--- config.mk ---
export PLATFORM = ihp-sg13g2
export DESIGN_NAME = ksa_wide_seq
export DESIGN_NICKNAME = d
export VERILOG_FILES = /design/src/rtl/ksa_pkg.sv /design/src/rtl/ksa_16bit.sv /design/src/rtl/ksa_wide_seq.sv
export SDC_FILE = /design/constraint.sdc
export NUM_CORES = 1
export LEC_CHECK = 0
export BUFFER_PORTS_ARGS = -buffer_cell sg13g2_buf_2
export CORE_MARGIN = 24
export CORE_UTILIZATION = 57
export CTS_CLUSTER_DIAMETER = 200
export DETAILED_ROUTE_END_ITERATION = 8
export GPL_TIMING_DRIVEN = 0
export PLACE_DENSITY = 0.78
export SETUP_SLACK_MARGIN = 0.1
export SLEW_MARGIN = 20
export SYNTH_ARGS = -nofsm -noshare
export SYNTH_HDL_FRONTEND = slang
export SYNTH_SLANG_ARGS = --single-unit
--- constraint.sdc ---
create_clock -name clk -period 2.5 [get_ports clk]
set_input_delay 0.125 -clock clk [delete_from_list [all_inputs] [get_ports clk]]
set_output_delay 0.125 -clock clk [all_outputs]
set_load 0.005 [all_outputs]
--- src/rtl/ksa_pkg.sv ---
// Shared definitions for the wide add/subtract sequencer.
//   WORD_W  : width of one adder slice
//   state_e : sequencer FSM states
//   ovf_f   : two's-complement overflow from the MSBs of A, effective B and S
package ksa_pkg;

  localparam int WORD_W = 16;

  typedef enum logic [1:0] {
    IDLE = 2'd0,
    RUN  = 2'd1,
    DONE = 2'd2
  } state_e;

  // b_msb is the MSB after the subtract inversion, so the same rule covers
  // add and subtract.
  function automatic logic ovf_f(input logic a_msb, input logic b_msb,
                                 input logic s_msb);
    return (a_msb == b_msb) && (s_msb != a_msb);
  endfunction

endpackage

--- src/rtl/ksa_16bit.sv ---
// 16-bit Kogge-Stone adder slice, purely combinational.
//   a, b : operand words
//   ci   : carry in
//   s    : sum word
//   co   : carry out of bit WORD_W-1
module ksa_16bit
  import ksa_pkg::*;
(
  input  logic [WORD_W-1:0] a,
  input  logic [WORD_W-1:0] b,
  input  logic              ci,
  output logic [WORD_W-1:0] s,
  output logic              co
);

  localparam int LVLS = $clog2(WORD_W);

  logic [LVLS:0][WORD_W-1:0] g;
  logic [LVLS:0][WORD_W-1:0] p;

  always_comb begin
    g = '0;
    p = '0;
    g[0] = a & b;
    p[0] = a ^ b;
    // Fold the carry-in into bit 0's generate so the prefix tree yields
    // carries that already include ci.
    g[0][0] = g[0][0] | (p[0][0] & ci);
    for (int l = 1; l <= LVLS; l++) begin
      for (int i = 0; i < WORD_W; i++) begin
        if (i >= (1 << (l - 1))) begin
          g[l][i] = g[l-1][i] | (p[l-1][i] & g[l-1][i - (1 << (l - 1))]);
          p[l][i] = p[l-1][i] & p[l-1][i - (1 << (l - 1))];
        end else begin
          g[l][i] = g[l-1][i];
          p[l][i] = p[l-1][i];
        end
      end
    end
  end

  // g[LVLS][i] is the carry out of bit i.
  assign s  = p[0] ^ {g[LVLS][WORD_W-2:0], ci};
  assign co = g[LVLS][WORD_W-1];

endmodule

--- src/rtl/ksa_wide_seq.sv ---
// Multi-cycle WORDS x 16-bit add/subtract sequencer around one shared
// Kogge-Stone slice. One word per cycle, LSW first, carry chained through
// a register.
//   clk, rst            : clock, synchronous active-high reset
//   in_valid/in_ready   : request handshake (accepted only in IDLE)
//   in_a, in_b, in_sub  : operands and op select (1 = A-B)
//   out_valid/out_ready : result handshake (held in DONE)
//   out_sum, out_co     : result mod 2^W and carry out (sub: 1 = no borrow)
//   out_ovf             : signed overflow
module ksa_wide_seq
  import ksa_pkg::*;
#(
  parameter int WORDS = 4
) (
  input  logic                    clk,
  input  logic                    rst,
  input  logic                    in_valid,
  output logic                    in_ready,
  input  logic [WORD_W*WORDS-1:0] in_a,
  input  logic [WORD_W*WORDS-1:0] in_b,
  input  logic                    in_sub,
  output logic                    out_valid,
  input  logic                    out_ready,
  output logic [WORD_W*WORDS-1:0] out_sum,
  output logic                    out_co,
  output logic                    out_ovf
);

  localparam int CW = (WORDS > 1) ? $clog2(WORDS) : 1;
  localparam logic [CW-1:0] LAST = CW'(WORDS - 1);

  typedef logic [WORDS-1:0][WORD_W-1:0] wvec_t;

  state_e        state_q, state_d;
  logic [CW-1:0] cnt_q, cnt_d;
  logic          carry_q, carry_d;
  logic          sub_q, sub_d;
  wvec_t         a_q, a_d, b_q, b_d, sum_q, sum_d;
  logic          co_q, co_d, ovf_q, ovf_d;

  logic [WORD_W-1:0] a_w, b_w, s_w;
  logic              co_w;

  // Word-select muxes feeding the single adder instance.
  always_comb begin
    a_w = '0;
    b_w = '0;
    for (int w = 0; w < WORDS; w++) begin
      if (cnt_q == CW'(w)) begin
        a_w = a_q[w];
        b_w = b_q[w] ^ {WORD_W{sub_q}};
      end
    end
  end

  ksa_16bit u_add (
    .a  (a_w),
    .b  (b_w),
    .ci (carry_q),
    .s  (s_w),
    .co (co_w)
  );

  always_comb begin
    state_d = state_q;
    cnt_d   = cnt_q;
    carry_d = carry_q;
    sub_d   = sub_q;
    a_d     = a_q;
    b_d     = b_q;
    sum_d   = sum_q;
    co_d    = co_q;
    ovf_d   = ovf_q;
    case (state_q)
      IDLE: begin
        if (in_valid) begin
          a_d     = in_a;
          b_d     = in_b;
          sub_d   = in_sub;
          carry_d = in_sub;  // +1 of the two's-complement negate
          cnt_d   = '0;
          state_d = RUN;
        end
      end
      RUN: begin
        for (int w = 0; w < WORDS; w++) begin
          if (cnt_q == CW'(w)) sum_d[w] = s_w;
        end
        carry_d = co_w;
        if (cnt_q == LAST) begin
          // Counter is held here so it never wraps.
          co_d    = co_w;
          ovf_d   = ovf_f(a_w[WORD_W-1], b_w[WORD_W-1], s_w[WORD_W-1]);
          state_d = DONE;
        end else begin
          cnt_d = cnt_q + CW'(1);
        end
      end
      DONE: begin
        if (out_ready) state_d = IDLE;
      end
      default: state_d = IDLE;
    endcase
  end

  always_ff @(posedge clk) begin
    if (rst) begin
      state_q <= IDLE;
      cnt_q   <= '0;
      carry_q <= 1'b0;
      sub_q   <= 1'b0;
      a_q     <= '0;
      b_q     <= '0;
      sum_q   <= '0;
      co_q    <= 1'b0;
      ovf_q   <= 1'b0;
    end else begin
      state_q <= state_d;
      cnt_q   <= cnt_d;
      carry_q <= carry_d;
      sub_q   <= sub_d;
      a_q     <= a_d;
      b_q     <= b_d;
      sum_q   <= sum_d;
      co_q    <= co_d;
      ovf_q   <= ovf_d;
    end
  end

  assign in_ready  = (state_q == IDLE);
  assign out_valid = (state_q == DONE);
  assign out_sum   = sum_q;
  assign out_co    = co_q;
  assign out_ovf   = ovf_q;

endmodule

After elaboration in Yosys (flattened, before gate mapping)
Index checks and enable logic that the tools add are counted.
{"block": "op_classes", "addsub": 1, "n_eq_ne": 11, "n_mux": 17, "bitwise": 141, "n_reduce_logical": 12}
{"operator": "$mux W16", "count": 8}
{"operator": "$xor A16 B16 Y16", "count": 6}
{"operator": "$and A1 B1 Y1", "count": 84}
{"operator": "$or A1 B1 Y1", "count": 50}
{"operator": "$and A16 B16 Y16", "count": 1}
{"operator": "$reduce_and A2 Y1", "count": 6}
{"operator": "$mux W2", "count": 5}
{"operator": "$eq A2 B2 Y1 const B", "count": 3}
{"operator": "$ne A2 B2 Y1 const B", "count": 3}
{"operator": "$pmux W2 S3", "count": 1}
{"operator": "$reduce_and A3 Y1", "count": 2}
{"operator": "$eq A2 B1 Y1 const B", "count": 2}
{"operator": "$logic_not A2 Y1", "count": 2}
{"operator": "$pmux W2 S2", "count": 1}
{"operator": "$add A2 B1 Y2 const B", "count": 1}
{"operator": "$ne A2 B1 Y1 const B", "count": 1}
{"operator": "$pmux W1 S2", "count": 1}
{"operator": "$reduce_bool A2 Y1", "count": 1}
{"operator": "$eq A1 B1 Y1", "count": 1}
{"operator": "$logic_and A1 B1 Y1", "count": 1}
{"operator": "$mux W1", "count": 1}
{"operator": "$ne A1 B1 Y1", "count": 1}
{"block": "word_totals", "register_bits": 200, "output_inout_bits": 68, "wordCells": 200}

Longest topological paths before layout
Gate-level depths: netlist (run 1).
{"block": "depth", "word_depth": 17, "ltp_mapped": 16}

Modules after synthesis
From an unflattened synthesis (run 1), not the netlist that was laid out.
{"block": "hier_totals", "hier_cells": 1119, "hier_area_um2": 19217.8}
{"mod": "ksa_wide_seq", "n_inst": 1, "cells_per_inst": 952, "area_per_inst_um2": 17499.9, "seq_area_each_um2": 9797.8}
{"mod": "ksa_16bit", "n_inst": 1, "cells_per_inst": 167, "area_per_inst_um2": 1718.0, "seq_area_each_um2": 0.0}

Least setup slack after synthesis (run 1)
OpenSTA, ideal clock, no wires.
{"block": "synth_timing", "path_kind": "register -> register", "start": "register cnt_q[0]", "end": "register sum_q (netlist bit out_sum[59])", "t_arrival_ns": 1.997, "required_ns": 2.376, "setup_slack_ns": 0.379, "stages_incl_launch_ff": 15, "n_path_buf": 4, "period_less_slack_ns": 2.121, "path_cell_list": "dfrbpq_1 buf_16 buf_16 mux4_1 xnor2_1 nand3_1 nand4_1 a21oi_2 or4_1 buf_4 a221oi_1 a21o_1 buf_8 xnor2_1 o21ai_1"}
{"block": "synth_via", "elab_chain_cells": 14, "elab_cells_between_ends": 46, "cone_classes": "eq/ne (3); mux (8); bitwise (33); reduce/logical (2)"}
{"item": "start: declaration", "line": "ksa_wide_seq.sv:35", "text": "logic [CW-1:0] cnt_q, cnt_d;"}
{"item": "start signal: assignment", "line": "ksa_wide_seq.sv:119", "text": "cnt_q <= cnt_d;"}
{"item": "$logic_not A2 Y1", "line": "ksa_wide_seq.sv:49", "text": "if (cnt_q == CW'(w)) begin"}
{"item": "$mux W16 (4 in a row)", "line": "ksa_wide_seq.sv:49"}
{"item": "$xor A16 B16 Y16 or $and A16 B16 Y16 (tied branches)", "line": "ksa_16bit.sv:25, ksa_16bit.sv:24"}
{"item": "$and A1 B1 Y1", "line": "ksa_16bit.sv:32", "text": "g[l][i] = g[l-1][i] | (p[l-1][i] & g[l-1][i - (1 << (l - 1))]);"}
{"item": "$or A1 B1 Y1", "line": "ksa_16bit.sv:32"}
{"item": "$and A1 B1 Y1", "line": "ksa_16bit.sv:32"}
{"item": "$or A1 B1 Y1", "line": "ksa_16bit.sv:32"}
{"item": "$and A1 B1 Y1", "line": "ksa_16bit.sv:32"}
{"item": "$or A1 B1 Y1 (2 in a row)", "line": "ksa_16bit.sv:32"}
{"item": "$xor A16 B16 Y16", "line": "ksa_16bit.sv:43", "text": "assign s = p[0] ^ {g[LVLS][WORD_W-2:0], ci};"}
{"item": "end signal: assignment", "line": "ksa_wide_seq.sv:124", "text": "sum_q <= sum_d;"}
{"item": "end: declaration", "line": "ksa_wide_seq.sv:38", "text": "wvec_t a_q, a_d, b_q, b_d, sum_q, sum_d;"}
Several ways; a longest one is shown, not always the timed one.
A chain may end at the register's enable or synchronous reset.

Worst setup path after layout (run 1)
{"block": "layout_timing", "start": "register cnt_q[0]", "end": "register sum_q (netlist bit out_sum[54])"}
{"block": "layout_via", "elab_chain_cells": 13, "elab_cells_between_ends": 31, "cone_classes": "eq/ne (3); mux (8); bitwise (18); reduce/logical (2)"}
{"item": "$logic_not A2 Y1", "line": "ksa_wide_seq.sv:49"}
{"item": "$mux W16 (4 in a row)", "line": "ksa_wide_seq.sv:49"}
{"item": "$xor A16 B16 Y16", "line": "ksa_16bit.sv:25", "text": "p[0] = a ^ b;"}
{"item": "$and A1 B1 Y1", "line": "ksa_16bit.sv:28", "text": "g[0][0] = g[0][0] | (p[0][0] & ci);"}
{"item": "$or A1 B1 Y1", "line": "ksa_16bit.sv:28"}
{"item": "$and A1 B1 Y1", "line": "ksa_16bit.sv:32"}
{"item": "$or A1 B1 Y1", "line": "ksa_16bit.sv:32"}
{"item": "$and A1 B1 Y1", "line": "ksa_16bit.sv:32"}
{"item": "$or A1 B1 Y1", "line": "ksa_16bit.sv:32"}
{"item": "$xor A16 B16 Y16", "line": "ksa_16bit.sv:43"}
Several ways; a longest one is shown, not always the timed one.

==> flow_summary_export.csv, run 1 <==
group,metric,value,unit
run_status,run_status,"finished, violations left",
run_status,violations,"max-fanout violations",
final_layout,antenna_cells,0,
die,taps,0,
final_layout,final_cell_mix,"304 x nand2_1, 228 x buf_2, 200 x tiehi",
die,die_area,0.0551,sq mm
place,gp_congestion,0.555,
timing,clock_skew,0.0256,ns
final_layout,multi_input_area,0.00928,sq mm
synthesis,ys_ff_latch,200,
global_route,grt.total_usage,14.8,%
timing,maxSlewHeadroom,83.3,%
final_layout,fillerInstances,1085,
global_route,grt.overflow.total,0,
cts,cts_tree,"done",
die,die_width,235,microns
routing,viasPerCell,6.59,
cts,cts.sinks,200,
worst_setup_path,cp_max_fo,8,
synthesis,synth_ff_type,"dfrbpq_1",
synthesis,yosysSeqAreaShare,49.3,%
run,drv_cap,0,
cts,htreeDepth,5,
routing,drt_iter0_drc,1493,
hold_path,min_path_type,"primary input to register",
synthesis,synth_cell_types,37,
routing,drcViolationCount,0,
place,placedCellCount,1725,
synthesis,syn_area,0.0199,sq mm
global_route,grt_pass1_vias,11800,
timing,grt_setup_unrepaired,"true",
final_layout,mostFrequentLayoutCell,"nand2_1",
timing,fin_crit,2.49,ns
global_route,antenna_found_initial,0,
final_layout,fin_nets,2097,
pwr,p_per_area,309,mW/mm^2
final_layout,drive_gt1_share,18.3,%
die,io_pins,201,
die,die_h,235,microns
routing,finalWirelength,68300,microns
final_layout,syn2layout_area_growth,44.1,%
die,start_util,58.8,%
timing,tightestPinTransition,0.418,ns
cts,clk_latency,0.39,ns
routing,vias,13000,
worst_setup_path,crit_top_cell,"buf_2",
final_layout,regArea,0.00980,sq mm
global_route,grt_max_degree,17,
routing,antenna_left,0,
synthesis,syn_area_per_cell,15.9,sq um
pwr,vdd_ir_drop_max,7.14,mV
timing,fin_tns_setup,0,ns
pwr,leakage,587,nW
timing,drv_slew,0,
place,dp_hpwl,42000,microns
die,coreArea,0.0338,sq mm
cts,cts_root_buf,"buf_8",
cts,cts_buffers,49,
worst_setup_path,cp_slowest_cell,"mux4_1",
place,port_buffers,199,
final_layout,stdcell_count,1970,
timing,hold_viol_final,0,
die,num_rows,48,
cts,clk_pin_slew_worst_paths,0.03,ns
synthesis,yosys_warnings,1,
routing,wl_per_cell,34.7,microns
routing,first_pass_iters,5,
worst_setup_path,cp.required,2.75,ns
worst_setup_path,startpoint_type,"register",
timing,drv_fanout,1,
synthesis,synth_cells,1250,
timing,setup_viol,0,
worst_setup_path,path_class,"register to register",
worst_setup_path,critPathCaptureType,"register",
worst_setup_path,arrival,2.74,ns
global_route,grt_first_pass_wirelength,91400,microns
timing,fin_crit_sh,99.6,%
worst_setup_path,crit_chain,"buf_16, buf_16, buf_16, mux4_1, buf_8, nor3_2, nor4_2, buf_2, buf_2, buf_8, o21ai_1, buf_2, nand3_1, a221oi_1, o21ai_1, buf_2, buf_2, a21oi_2, nor3_2",
worst_setup_path,max_stage_delay,0.28,ns
cts,cts.path.max_buffers,3,
timing,clock.fmax,401,MHz
-- area by class of cell --
class / instances / area share, %
clock inverters: 8 / 0.152
plain buffers: 108 / 4.03
tie cells: 200 / 5.07
multi-input cells: 924 / 32.4
repair buffers: 464 / 18.5
flip-flops and latches: 200 / 34.3
inverters: 17 / 0.336
clock buffers: 49 / 5.26
-- power by group --
| part | switching (mW) | total [mW] | internal [mW] |
|---|---|---|---|
| Combinational | 0.673 | 1.25 | 0.572 |
| Clock | 1.10 | 3.01 | 1.91 |
| Sequential | 0.0686 | 4.59 | 4.52 |
| Total | 1.84 | 8.84 | 7.01 |
-- metal layers --
layer   routed length (microns)  GRT usage [%]  vias to the layer above  share of wire, %
Metal5                      125              0                        -              0.18
Metal4                     9960           1.69                       25                15
Metal3                    26800           21.1                     1205                39
Metal2                    31400           38.4                     6109                46
Metal1                        -              -                     5651                 -
-- flip-flops by register name (all words and copies together), names as in the netlist --
signal and cells:
out_co 1, cnt_q 2, sub_q 1, b_q 64, out_ovf 1, carry_q 1
state_q 2, out_sum 64, a_q 64
-- cell usage after synthesis, drive strengths merged, types with 20 or more instances --
library cell	number	share of area, %
a21oi	169	7.7
nand2b	27	1.2
nand3	27	1.2
dfrbpq	200	49
nor3	55	2.5
o21ai	50	2.3
mux4	31	5.9
buf	108	4.8
nor2	106	3.9
and2	20	0.91
xnor2	28	2.0
nand2	308	11
-- final timing paths --
| kind | startpoint | endpoint | slack, ns | cells after the start |
|---|---|---|---|---|
| setup / recovery | cnt_q[0] | out_sum[54] | 0.009 | 19 |
| hold / removal | rst | out_sum[48] | 0.02 | 3 |
| setup reg to reg | cnt_q[0] | out_sum[54] | 0.009 | 19 |
| hold reg to reg | out_sum[11] | out_sum[11] | 0.29 | 2 |
-- logic make-up (layout without fill, tap and decap cells) --
group / count (synthesis) / after routing / share of synthesized area [%]
multiplexers: 36 / 36 / 6.40
AO/OA/AOI/OAI: 249 / 249 / 11.9
AND/OR/NAND/NOR: 604 / 604 / 24.5
buffers and inverters: 125 / 646 / 5.30
flip-flops: 200 / 200 / 49.3
XOR/XNOR: 35 / 35 / 2.56
other: 1 / 200 / 0.0365
-- critical path, delay by kind of cell (launching register included) --
kind                   cells  cell delay [ns]
AOI/OAI and AO/OA          4             0.54
buffers and inverters     10             0.97
DFF                        1             0.21
muxes                      1             0.28
and+or+nand+nor            4             0.37
-- per-stage QoR --
| stage | power (mW) | utilization [%] | instance area (sq um) | setup slack, ns | hold slack, ns |
|---|---|---|---|---|---|
| 3_3_place_gp | 5.44 | 68.4 | 23100 | -0.0345 | 0.277 |
| 4_1_cts | 8.57 | 82.4 | 27800 | 0.0447 | 0.00594 |
| 3_5_place_dp | 5.51 | 70.0 | 23700 | -1.39 | 0.279 |
| 5_1_grt | 9.02 | 84.7 | 28600 | -0.126 | -0.00728 |
| 2_1_floorplan | 5.17 | - | 21300 | 0.379 | 0.231 |
| 6_report | 8.84 | 84.7 | 28600 | 0.00893 | 0.0220 |
-- timing repair --
item	4_1_cts	5_1_grt
pin swaps	16	42
resized for setup	51	66
hold buffers	130	0
endpoints found under the setup margin	71	55
hold endpoints to repair	131	0
setup buffers	20	37
(Power assumes the default switching activity.)
==> inputs of run 2 (changes only) <==
--- a/config.mk
+++ b/config.mk
@@ -11,6 +11,7 @@
 export CTS_CLUSTER_DIAMETER = 200
 export DETAILED_ROUTE_END_ITERATION = 8
 export GPL_TIMING_DRIVEN = 0
+export HOLD_SLACK_MARGIN = 0.15
 export PLACE_DENSITY = 0.78
 export SETUP_SLACK_MARGIN = 0.1
 export SLEW_MARGIN = 20
==> run 2 against run 1 <==
Effect of this change: fmax down 0.87%; register-to-register slack got worse by 0.02 ns; count of clock-buffer cells in the layout unchanged; cell count did not move; first-iteration DRC count shrank 10%; cell area is essentially flat; the run ends with max-fanout violations, negative setup slack unresolved.
==> flow_summary_export.csv, run 2 (synthesis results as in run 1) <==
group,metric,value,unit
place,port_buffers,199,
routing,finalWirelength,68300,microns
worst_setup_path,critPathCaptureType,"register",
routing,wl_metal3,26600,microns
cts,cts_tree,"done",
cts,clk_pin_slew_worst_paths,0.04,ns
final_layout,antenna_cells,0,
die,num_rows,48,
place,placedCellCount,1725,
global_route,grt.total_usage,14.8,%
pwr,p_per_area,309,mW/mm^2
routing,drt_iter0_drc,1338,
worst_setup_path,crit_top_cell,"buf_1",
place,pre_cts_slack,-1.39,ns
die,die_area,0.0551,sq mm
timing,drv_slew,0,
global_route,grt_pass1_vias,11800,
timing,drv_fanout,1,
final_layout,mostFrequentLayoutCell,"nand2_1",
pwr,p_total,8.84,mW
cts,cts.sinks,200,
run_status,run_status,"finished, violations left",
timing,hold_viol_final,0,
worst_setup_path,max_stage_delay,0.32,ns
worst_setup_path,arrival,2.76,ns
routing,vias,12900,
routing,wl_metal2,31700,microns
pwr,vdd_ir_drop_max,7.03,mV
timing,grt_setup_unrepaired,"true",
run_status,violations,"max-fanout violations, negative setup slack",
die,coreArea,0.0338,sq mm
timing,tightestPinTransition,0.425,ns
routing,antenna_left,0,
timing,worst_slack,-0.0130,ns
global_route,grt_max_degree,17,
final_layout,stdcell_count,1970,
worst_setup_path,cp_max_fo,5,
timing,maxSlewHeadroom,83.1,%
place,dp_hpwl,42000,microns
final_layout,fin_nets,2097,
timing,clock.fmax,398,MHz
cts,cts.path.max_buffers,3,
routing,topRoutingLayerUsed,"Metal5",
cts,htreeDepth,5,
timing,fin_crit_sh,101,%
hold_path,min_path_type,"register to register",
timing,fin_tns_setup,-0.0154,ns
cts,clk_latency,0.38,ns
die,start_util,58.8,%
worst_setup_path,r2r_slack,-0.01,ns
final_layout,drive_gt1_share,18.2,%
final_layout,final_cell_mix,"304 x nand2_1, 228 x buf_2, 200 x tiehi",
final_layout,syn2layout_area_growth,44.1,%
worst_setup_path,critPathBufInv,6,
routing,viasPerCell,6.55,
cts,cts_buffers,49,
timing,fin_crit,2.51,ns
worst_setup_path,path_delay_family,"simple AND/OR/NAND/NOR gates",
die,die_width,235,microns
global_route,antenna_found_initial,0,
worst_setup_path,cp_slowest_cell,"mux4_1",
die,taps,0,
pwr,leakage,587,nW
run,drv_cap,0,
die,die_h,235,microns
routing,wl_per_cell,34.7,microns
global_route,grt.overflow.total,0,
worst_setup_path,startpoint_type,"register",
worst_setup_path,crit_chain,"buf_16, buf_1, mux4_1, xnor2_1, nand3_1, nand4_1, a21oi_2, or4_1, buf_8, a221oi_1, buf_1, buf_2, a21o_1, nand3b_1, buf_1, o21ai_1",
timing,setup_viol,3,
worst_setup_path,path_class,"register to register",
worst_setup_path,cp.required,2.74,ns
cts,cts_root_buf,"buf_8",
global_route,grt_first_pass_wirelength,91500,microns
routing,first_pass_iters,5,
timing,clock_skew,0.0176,ns
place,gp_congestion,0.555,
routing,drcViolationCount,0,
routing,wl_metal4,9770,microns
die,io_pins,201,
run 2: layout make-up:
class | count | area (sq um)
fill | 1088 | 5170
clock inverter | 8 | 43.5
timing repair buffer | 464 | 5310
multi-input combinational | 924 | 9270
sequential | 200 | 9800
clock buffer | 49 | 1500
inverter | 17 | 96.2
tie | 200 | 1450
buffer | 108 | 1150
run 2: report_power, final:
part	total [mW]	internal [mW]	switching, mW
registers	4.59	4.52	0.0684
logic	1.25	0.573	0.672
clock network	3.00	1.91	1.09
total	8.84	7.01	1.83
run 2: repair_timing:
action                                  CTS  global route
endpoints found under the hold margin   136             0
setup buffers                            20            35
pin swaps                                16            41
endpoints found under the setup margin   71            55
hold buffers                            132             0
resized for setup                        51            65
run 2: metal layers:
layer,global-route usage [%],vias to the layer above
Metal1,-,5650
Metal2,38.4,6084
Metal3,21.1,1142
Metal4,1.69,32
Metal5,0,-
run 2: through the flow:
| step | hold slack (ns) | instance area (sq um) | utilization (%) |
|---|---|---|---|
| 6_report | 0.286 | 28600 | 84.7 |
| 5_1_grt | 0.244 | 28600 | 84.7 |
| 4_1_cts | 0.267 | 27900 | 82.5 |
| 3_5_place_dp | 0.279 | 23700 | 70.0 |
| 3_3_place_gp | 0.277 | 23100 | 68.4 |
| 2_1_floorplan | 0.231 | 21300 | - |
run 2: tightest hold or removal path, cell delays in order (launching register included):
cell and delay, ns:
dfrbpq_1 0.17, nand3_1 0.04, o21ai_1 0.04
run 2: final timing paths:
kind | from | end | depth (start not counted)
max | cnt_q[0] | out_co | 16
min | out_sum[11] | out_sum[11] | 2
max reg2reg | cnt_q[0] | out_co | 16
min reg2reg | out_sum[11] | out_sum[11] | 2
